<file path="config.mk">
export PLATFORM = asap7
export DESIGN_NAME = instr_fetch
export DESIGN_NICKNAME = d
export VERILOG_FILES = /design/src/rtl/instr_fetch.sv
export SDC_FILE = /design/constraint.sdc
export NUM_CORES = 1
export LEC_CHECK = 0
export CAP_MARGIN = 5
export CORE_MARGIN = 2.5
export CORE_UTILIZATION = 45
export CORNER = BC
export DETAILED_ROUTE_END_ITERATION = 6
export DONT_BUFFER_PORTS = 1
export HOLD_SLACK_MARGIN = 8.0
export SLEW_MARGIN = 20
export SYNTH_ARGS = -nofsm -noshare
export SYNTH_HDL_FRONTEND = slang
export SYNTH_SLANG_ARGS = --single-unit
</file>
<file path="constraint.sdc">
# times in ps, capacitances in fF
create_clock -name clk_87 -period 230 [get_ports clk_87]
set_input_delay 0 -clock clk_87 [delete_from_list [all_inputs] [get_ports clk_87]]
set_output_delay 0 -clock clk_87 [all_outputs]
set_load 1 [all_outputs]
</file>
<file path="src/rtl/instr_fetch.sv">
// Instruction fetch unit. It issues in-order memory requests from a fetch PC
// and buffers the responses in a small prefetch FIFO that feeds the IF/ID
// register. A redirect flushes the buffer, and the responses still in flight
// from the old path are discarded as they arrive. Halt stops new requests and
// lets the outstanding responses drain before the unit parks in HALTED.
module instr_fetch #(
   parameter int                    ADDR_WIDTH  = 32,
   parameter int                    INSTR_WIDTH = 32,
   parameter int                    FIFO_DEPTH  = 2,
   parameter logic [ADDR_WIDTH-1:0] RESET_PC    = '0
) (
   input  logic                   clk_87,
   input  logic                   rst_n_87,
   output logic                   imem_req_87,
   output logic [ADDR_WIDTH-1:0]  imem_addr_87,
   input  logic                   imem_gnt_87,
   input  logic                   imem_rvalid_87,
   input  logic [INSTR_WIDTH-1:0] imem_rdata_87,
   input  logic                   stall_87,
   input  logic                   redirect_87,
   input  logic [ADDR_WIDTH-1:0]  redirect_pc_87,
   input  logic                   halt_87,
   output logic [INSTR_WIDTH-1:0] instr_87,
   output logic [ADDR_WIDTH-1:0]  pc_87,
   output logic                   halted_87
);

   localparam int            PW      = (FIFO_DEPTH > 1) ? $clog2(FIFO_DEPTH) : 1;
   localparam int            CW      = PW + 1;
   localparam logic [CW:0]   DEPTH_C = (CW + 1)'(FIFO_DEPTH);

   typedef enum logic [1:0] {S_RUN, S_DRAIN, S_HALTED} state_t;

   state_t                 state;
   logic [ADDR_WIDTH-1:0]  fpc;
   logic [ADDR_WIDTH-1:0]  rpc;
   logic [CW-1:0]          fcount;
   logic [CW-1:0]          outst;
   logic [CW-1:0]          disc;
   logic [PW-1:0]          wr_ptr;
   logic [PW-1:0]          rd_ptr;
   logic [INSTR_WIDTH-1:0] fifo_instr [FIFO_DEPTH];
   logic [ADDR_WIDTH-1:0]  fifo_pc    [FIFO_DEPTH];

   logic                   redir;
   logic                   fire;
   logic                   push;
   logic                   pop;
   logic [CW:0]            occ;

   // Redirects are dead once halted; a granted request advances the fetch PC.
   // A response is buffered only if it belongs to the current path.
   assign redir = redirect_87 && (state != S_HALTED);
   assign occ   = {1'b0, fcount} + {1'b0, outst};
   assign fire  = imem_req_87 && imem_gnt_87;
   assign push  = imem_rvalid_87 && (disc == '0) && !redir;
   assign pop   = !redir && !stall_87 && (fcount != '0);

   // Requests only while running, never during a redirect, and only when every
   // in-flight response is guaranteed a FIFO slot.
   assign imem_req_87  = rst_n_87 && (state == S_RUN) && !redirect_87 && (occ < DEPTH_C);
   assign imem_addr_87 = fpc;

   // Fetch PC and the PC of the next response expected on the current path.
   always_ff @(posedge clk_87 or negedge rst_n_87) begin
      if (!rst_n_87) begin
         fpc <= RESET_PC;
         rpc <= RESET_PC;
      end else if (redir) begin
         fpc <= redirect_pc_87;
         rpc <= redirect_pc_87;
      end else begin
         if (fire) fpc <= fpc + ADDR_WIDTH'(4);
         if (push) rpc <= rpc + ADDR_WIDTH'(4);
      end
   end

   // Outstanding-request and discard counters; on a redirect everything still
   // in flight after this cycle's response becomes stale.
   always_ff @(posedge clk_87 or negedge rst_n_87) begin
      if (!rst_n_87) begin
         outst <= '0;
         disc  <= '0;
      end else begin
         outst <= outst + CW'(fire) - CW'(imem_rvalid_87);
         if (redir)
            disc <= outst - CW'(imem_rvalid_87);
         else if (imem_rvalid_87 && (disc != '0))
            disc <= disc - CW'(1);
      end
   end

   // Prefetch FIFO pointers and occupancy; a redirect empties it.
   always_ff @(posedge clk_87 or negedge rst_n_87) begin
      if (!rst_n_87) begin
         wr_ptr <= '0;
         rd_ptr <= '0;
         fcount <= '0;
      end else if (redir) begin
         wr_ptr <= '0;
         rd_ptr <= '0;
         fcount <= '0;
      end else begin
         if (push) wr_ptr <= wr_ptr + PW'(1);
         if (pop)  rd_ptr <= rd_ptr + PW'(1);
         fcount <= fcount + CW'(push) - CW'(pop);
      end
   end

   // FIFO storage: instruction paired with the PC+4 it was fetched from.
   always_ff @(posedge clk_87) begin
      if (push) begin
         fifo_instr[wr_ptr] <= imem_rdata_87;
         fifo_pc[wr_ptr]    <= rpc + ADDR_WIDTH'(4);
      end
   end

   // IF/ID register: redirect loads a NOP, stall holds, otherwise pop or NOP.
   always_ff @(posedge clk_87 or negedge rst_n_87) begin
      if (!rst_n_87) begin
         instr_87 <= '0;
         pc_87    <= '0;
      end else if (redir) begin
         instr_87 <= '0;
         pc_87    <= '0;
      end else if (!stall_87) begin
         if (pop) begin
            instr_87 <= fifo_instr[rd_ptr];
            pc_87    <= fifo_pc[rd_ptr];
         end else begin
            instr_87 <= '0;
            pc_87    <= '0;
         end
      end
   end

   // Run/drain/halted sequencing with a registered halted flag.
   always_ff @(posedge clk_87 or negedge rst_n_87) begin
      if (!rst_n_87) begin
         state     <= S_RUN;
         halted_87 <= 1'b0;
      end else begin
         case (state)
            S_RUN: begin
               if (halt_87) state <= S_DRAIN;
            end
            S_DRAIN: begin
               if (outst == '0) begin
                  state     <= S_HALTED;
                  halted_87 <= 1'b1;
               end
            end
            default: begin
               state     <= S_HALTED;
               halted_87 <= 1'b1;
            end
         endcase
      end
   end

endmodule
</file>
==> impl_metrics.py, run 1 <==
metrics = {
    "synth": {
        "synth-seq-cells": 265,
        "synth_cells": 1306,
        "yosysSeqAreaShare_pct": 47.8,
        "yosysTopAreaCell": "DFFASRHQNx1",
        "yosys_warnings": 1,
        "yosysUniqueCellTypes": 41,
        "synth_area_um2": 187,
        "yosys.area.top_type_share_pct": 27.8,
        "avgSynthCellArea_um2": 0.143,
        "synth_area_leaders": "DFFASRHQNx1, DFFHQNx1, AO21x1",
    },
    "sta": {
        "final.setup_skew_ps": 5.78,
        "hold_viol_final": 0,
        "fin_crit_ps": 229,
        "maxSlewHeadroom_pct": 50.5,
        "setup_violations": 0,
        "hold_ws_ps": 12.5,
        "fin_setup_tns_ps": 0,
        "fin_crit_sh_pct": 99.8,
        "rsz0062_at_grt": "true",
        "max_freq_ghz": 4.36,
        "tightestPinTransition_ps": 158,
        "slew_viol_final": 0,
    },
    "drt": {
        "wl_m4_um": 515,
        "wl_um": 4720,
        "drtIter0Drc": 305,
        "wl_m2_um": 1780,
        "antenna_left": 0,
        "vias": 14539,
        "remaining_drc_errors": 0,
        "dr_wl_m3_um": 2260,
        "drt-wirelength-per-cell_um": 2.18,
        "viasPerCell": 6.71,
        "firstDrtPassIters": 4,
    },
    "final_layout": {
        "area_growth_syn_to_layout_pct": 31.5,
        "drive_gt1_share_pct": 43.7,
        "final_cell_mix": "BUFx2, AO21x1, NOR2x1, DFFASRHQNx1, TIEHIx1",
        "fin_area_um2": 245,
        "layout_commonest_cell": "BUFx2",
        "n_antenna_cell": 0,
        "final_nets": 2064,
    },
    "placed_design": {
        "io_buffers": 0,
        "globalplace.congestion": 0.540,
        "dpl.hpwl_um": 3060,
        "place_area_um2": 199,
    },
    "floorplan": {
        "num_rows": 74,
        "fp.dieH_um": 25.4,
        "floorplan.initialDensity_pct": 46.0,
        "ioPinCount": 169,
        "core_region_area_um2": 406,
        "chipWidth_um": 25.4,
        "die_area_um2": 643,
    },
    "setup_path": {
        "worstPathMaxFanout": 23,
        "cp.arrival_ps": 286,
        "slowest_stage": "DFFASRHQNx1",
        "max_stage_delay_ps": 51,
        "cp.buffers_inverters": 6,
        "critPathKind": "reg -> reg",
        "critical_path_required_ps": 287,
        "crit_chain": "INVx1 -> OA21x2 -> BUFx6f -> AND2x2 -> BUFx2 -> BUFx2 -> BUFx2 -> AO21x1 -> BUFx2",
        "start_kind": "register",
        "endpoint_kind": "register",
        "r2r_cells": 9,
        "cp_top_family": "buffers and inverters",
        "cp.depth": 9,
        "crit_top_cell": "BUFx2",
    },
    "clocking": {
        "clkTransAtPathRegs_ps": 13,
        "cts_tree": "done",
        "cts_max_path_buffers": 3,
        "clkLatencyLatePin_ps": 72,
        "htreeDepth": 2,
        "clkSinkCount": 265,
        "cts_inserted_buffers": 34,
        "root_buffer": "BUFx4",
    },
    "power": {
        "powerDensity_nw_per_um2": 40600,
        "leakage_uw": 0.134,
        "vdd_drop_max_v": 0.0117,
    },
    "global_routing": {
        "grt_pass1_wl_um": 7020,
        "grt_pass1_vias": 12762,
        "grt.overflow.total": 0,
        "grt_usage_pct": 8.33,
        "grt_max_degree": 138,
    },
    "run": {
        "cap_viol_max_count": 0,
    },
    "hold_path": {
        "min_path_type": "in -> reg",
        "holdPathStages": 8,
    },
    "run_status": {
        "outcome": "complete, no violations",
    },
}
## area by class of cell
type	instances	area, µm²
clock buffer	59	8.56
clock inverter	2	0.146
fill	1981	160
inverter	127	5.57
multi-input combinational	823	84.5
sequential	265	89.3
tap	148	4.32
tie	137	5.99
timing repair buffer	605	47.1
## registers in the layout, summed over array words and instances (netlist names), 2 cells and up
name,flops
fcount,2
disc,2
imem_addr_87,31
pc_87,32
instr_87,32
fifo_instr,64
rpc,31
outst,2
state,2
fifo_pc,64
## synth_stat cells
master and count:
BUFx4f 1, NOR3x1 2, DFFHQNx1 128, OR5x1 10, BUFx3 16, AND5x1 2
XOR2x2 19, OA22x2 2, DFFASRHQNx1 137, NOR2x1 137, AO221x1 8, AND5x2 1
NAND3x1 1, AO31x2 3, AO222x2 5, OR4x1 35, OA211x2 6, AOI22x1 7
AND4x1 7, XNOR2x1 1, NAND2x1 30, AO22x1 4, AOI211x1 3, XNOR2x2 28
OR3x1 34, TIEHIx1 1, AO21x1 231, AOI21x1 7, INVx1 127, AND2x2 102
BUFx6f 7, BUFx12f 1, OAI22x1 64, BUFx2 66, OA21x2 26, AND3x1 11
AND3x2 1, AND2x4 1, OR2x2 16, OAI21x1 15, AO32x1 3
## kinds of logic after synthesis
kind of cell / Yosys count / share of synthesized area [%]
AOI/OAI and AO/OA: 384 / 21.9
xor gates and xnor gates: 48 / 4.13
buffers and inverters: 218 / 7.05
DFF: 265 / 47.8
other: 1 / 0.0234
and+or+nand+nor: 390 / 19.1
## layer usage
metal / track usage, % / vias up / part of all wire, %
M6: 0 / 0 / 0.064
M7: 0 / - / 0
M1: - / 5642 / -
M3: 16.3 / 825 / 48
M4: 3.50 / 155 / 11
M5: 2.13 / 2 / 3.6
M2: 18.7 / 7915 / 38
## power breakdown
part           leakage (µW)  switching (µW)  internal [µW]
clock               0.00723             650            914
combinational        0.0917            2230           2430
sequential           0.0351             631           3110
total                 0.134            3510           6450
## worst min-delay path, cell delays in order
cell and delay [ps]:
BUFx2 10, BUFx2 12, BUFx2 12, AND2x2 13, BUFx2 12, BUFx2 12, AO21x1 12, BUFx2 13
## repair_timing
item | in CTS | in global routing
hold endpoints to repair | 356 | 106
setup buffers | 0 | 7
hold buffers | 331 | 174
endpoints found under the setup margin | 0 | 10
## path summary, 6_finish.rpt
check,slack [ps],end,startpoint
setup / recovery,0.5,imem_addr_87[3],state[0]
hold / removal,13,rpc[0],redirect_pc_87[0]
setup reg to reg,0.5,imem_addr_87[3],state[0]
hold reg to reg,39,instr_87[16],instr_87[16]
max in group asynchronous,119,imem_addr_87[8],rst_n_87
min in group asynchronous,19,instr_87[27],rst_n_87
## per-stage QoR
step           setup slack (ps)  instances  utilization [%]  power, µW
6_report                  0.536       2166             60.5       9960
5_1_grt                   -1.40       2166             60.5      10300
4_1_cts                    1.74       1983             57.1       9890
3_5_place_dp               9.93       1591             49.0       8090
3_3_place_gp               11.7       1591             49.0       8060
2_1_floorplan           -0.0233       1442                -       7420
Note: power is estimated with default switching activity, not from simulation.
==> inputs of run 2 (changes only) <==
--- a/config.mk
+++ b/config.mk
@@ -6,9 +6,10 @@
 export NUM_CORES = 1
 export LEC_CHECK = 0
 export CAP_MARGIN = 5
-export CORE_MARGIN = 2.5
+export CORE_ASPECT_RATIO = 1.25
 export CORE_UTILIZATION = 45
 export CORNER = BC
+export CTS_BUF_LIST = BUFx4_ASAP7_75t_R
 export DETAILED_ROUTE_END_ITERATION = 6
 export DONT_BUFFER_PORTS = 1
 export HOLD_SLACK_MARGIN = 8.0
==> impl_metrics.py, run 2 (synthesis gave the netlist of run 1 again) <==
metrics = {
    "hold_path": {
        "min_path_type": "in -> reg",
        "worstHoldStart": "redirect_pc_87[16]",
    },
    "sta": {
        "maxSlewHeadroom_pct": 66.8,
        "hold_ws_ps": 12.8,
        "worst_slack_ps": 4.00,
        "setup_violations": 0,
        "fin_crit_ps": 226,
        "max_freq_ghz": 4.42,
        "tightestPinTransition_ps": 106,
        "fin_crit_sh_pct": 98.3,
        "rsz0062_at_grt": "false",
        "slew_viol_final": 0,
        "final.setup_skew_ps": 6.02,
        "hold_viol_final": 0,
    },
    "clocking": {
        "htreeDepth": 2,
        "cts_max_path_buffers": 3,
        "cts_inserted_buffers": 46,
        "clkTransAtPathRegs_ps": 14,
        "clkLatencyLatePin_ps": 73,
        "root_buffer": "BUFx4",
        "cts_tree": "done",
        "clkSinkCount": 265,
    },
    "global_routing": {
        "grt_max_degree": 138,
        "grt_pass1_wl_um": 6800,
        "grt_usage_pct": 10.4,
        "grt_pass1_vias": 13040,
        "grt.overflow.total": 0,
    },
    "final_layout": {
        "top_regs": "fifo_instr (64), fifo_pc (64)",
        "fin_cells": 2227,
        "n_antenna_cell": 0,
        "final_nets": 2093,
        "area_growth_syn_to_layout_pct": 32.2,
        "multi_input_area_um2": 84.4,
        "seq_area_um2": 89.3,
        "fillers": 2080,
        "layout_commonest_cell": "BUFx2",
        "final_cell_mix": "BUFx2, AO21x1, NOR2x1, DFFASRHQNx1, TIEHIx1",
        "drive_gt1_share_pct": 44.6,
    },
    "setup_path": {
        "crit_path_end": "imem_addr_87[25]",
        "worstPathMaxFanout": 29,
        "r2r_start": "state[1]",
        "r2r_cells": 8,
        "start_kind": "register",
        "critPathKind": "reg -> reg",
        "crit_chain": "INVx1 -> AO21x2 -> BUFx6f -> OR2x2 -> BUFx2 -> OA21x2 -> BUFx2 -> OA22x2",
        "critical_path_required_ps": 289,
        "slowest_stage": "DFFASRHQNx1",
        "r2r_slack_ps": 4,
        "crit_path_start": "state[1]",
        "r2r-end": "imem_addr_87[25]",
        "cp.arrival_ps": 285,
        "max_stage_delay_ps": 51,
        "endpoint_kind": "register",
        "crit_top_cell": "BUFx2",
    },
    "power": {
        "leakage_uw": 0.134,
        "powerDensity_nw_per_um2": 39700,
        "vdd_drop_max_v": 0.00843,
    },
    "drt": {
        "wl_um": 4570,
        "viasPerCell": 6.63,
        "firstDrtPassIters": 4,
        "remaining_drc_errors": 0,
        "antenna_left": 0,
        "vias": 14770,
        "drtIter0Drc": 318,
        "drt-wirelength-per-cell_um": 2.05,
    },
    "placed_design": {
        "dpl.hpwl_um": 2790,
        "globalplace.congestion": 0.558,
        "dp_slack_ps": 15.9,
        "placed_cells": 1612,
        "io_buffers": 0,
    },
    "run_status": {
        "outcome": "complete, no violations",
    },
    "floorplan": {
        "fp.dieH_um": 24.8,
        "core_region_area_um2": 412,
        "chipWidth_um": 20.2,
        "floorplan.initialDensity_pct": 45.4,
        "ioPinCount": 169,
        "num_rows": 84,
        "die_area_um2": 501,
    },
    "run": {
        "cap_viol_max_count": 0,
    },
}
==> run 2: cell types whose count changed in the layout (fill, tap and decap cells not counted), sizes merged <==
| cell | before | now |
|---|---|---|
| BUF | 664 | 690 |
| INV | 129 | 145 |
| OA21 | 27 | 26 |
==> run 2: through the flow <==
step | setup TNS [ps] | area [µm²] | util [%] | power, µW
3_5_place_dp | 0 | 199 | 48.5 | 8060
5_1_grt | 0 | 247 | 60.0 | 10200
4_1_cts | 0 | 232 | 56.4 | 9710
2_1_floorplan | -0.0454 | 193 | - | 7420
3_3_place_gp | 0 | 199 | 48.5 | 8030
6_report | 0 | 247 | 60.0 | 9800
==> run 2: worst min-delay path by stage <==
| stage | slack, ps | to | cells past startpoint |
|---|---|---|---|
| floorplan | -17 | disc[0] | 0 |
| global placement | -8 | instr_87[1] | 0 |
| detailed placement | -8 | instr_87[7] | 0 |
| CTS | -38 | fifo_instr[1][5] | 4 |
| global route | 9 | rpc[14] | 8 |
| finish | 13 | rpc[16] | 8 |
==> run 2: repair_timing <==
item / CTS / global route
hold endpoints to repair: 355 / 93
setup endpoints to repair: 0 / 6
setup buffers: 0 / 3
hold buffers: 340 / 183
==> run 2: layout make-up <==
type,count,share of cell area (%)
sequential,265,36.2
multi-input combinational,822,34.2
timing repair buffer,623,19.8
clock buffer,67,2.77
tie,137,2.43
inverter,127,2.26
tap,168,1.98
clock inverter,18,0.413
==> run 2: worst max-delay path: cells and delay by family, from the launching register on <==
family	cells	cell delay (ps)
buf+inv	4	65
compound gates	3	62
flops	1	51
simple gates	1	22
==> run 2: metal layers <==
metal  part of all wire (%)  vias up  GRT usage [%]  wire length, µm
M1                        -     5709              -                -
M2                       36     8033           22.7             1630
M3                       50      872           22.1             2300
M4                       11      154           3.22              483
M5                      3.4        2           2.19              157
M6                        0        0              0                0
M7                        0        -              0                0
==> run 2: power breakdown <==
group | switching, µW | total [µW] | internal (µW) | leakage (µW)
combinational | 2220 | 4690 | 2470 | 0.0936
sequential | 639 | 3740 | 3100 | 0.0351
clock | 662 | 1370 | 708 | 0.00565
total | 3520 | 9800 | 6280 | 0.134
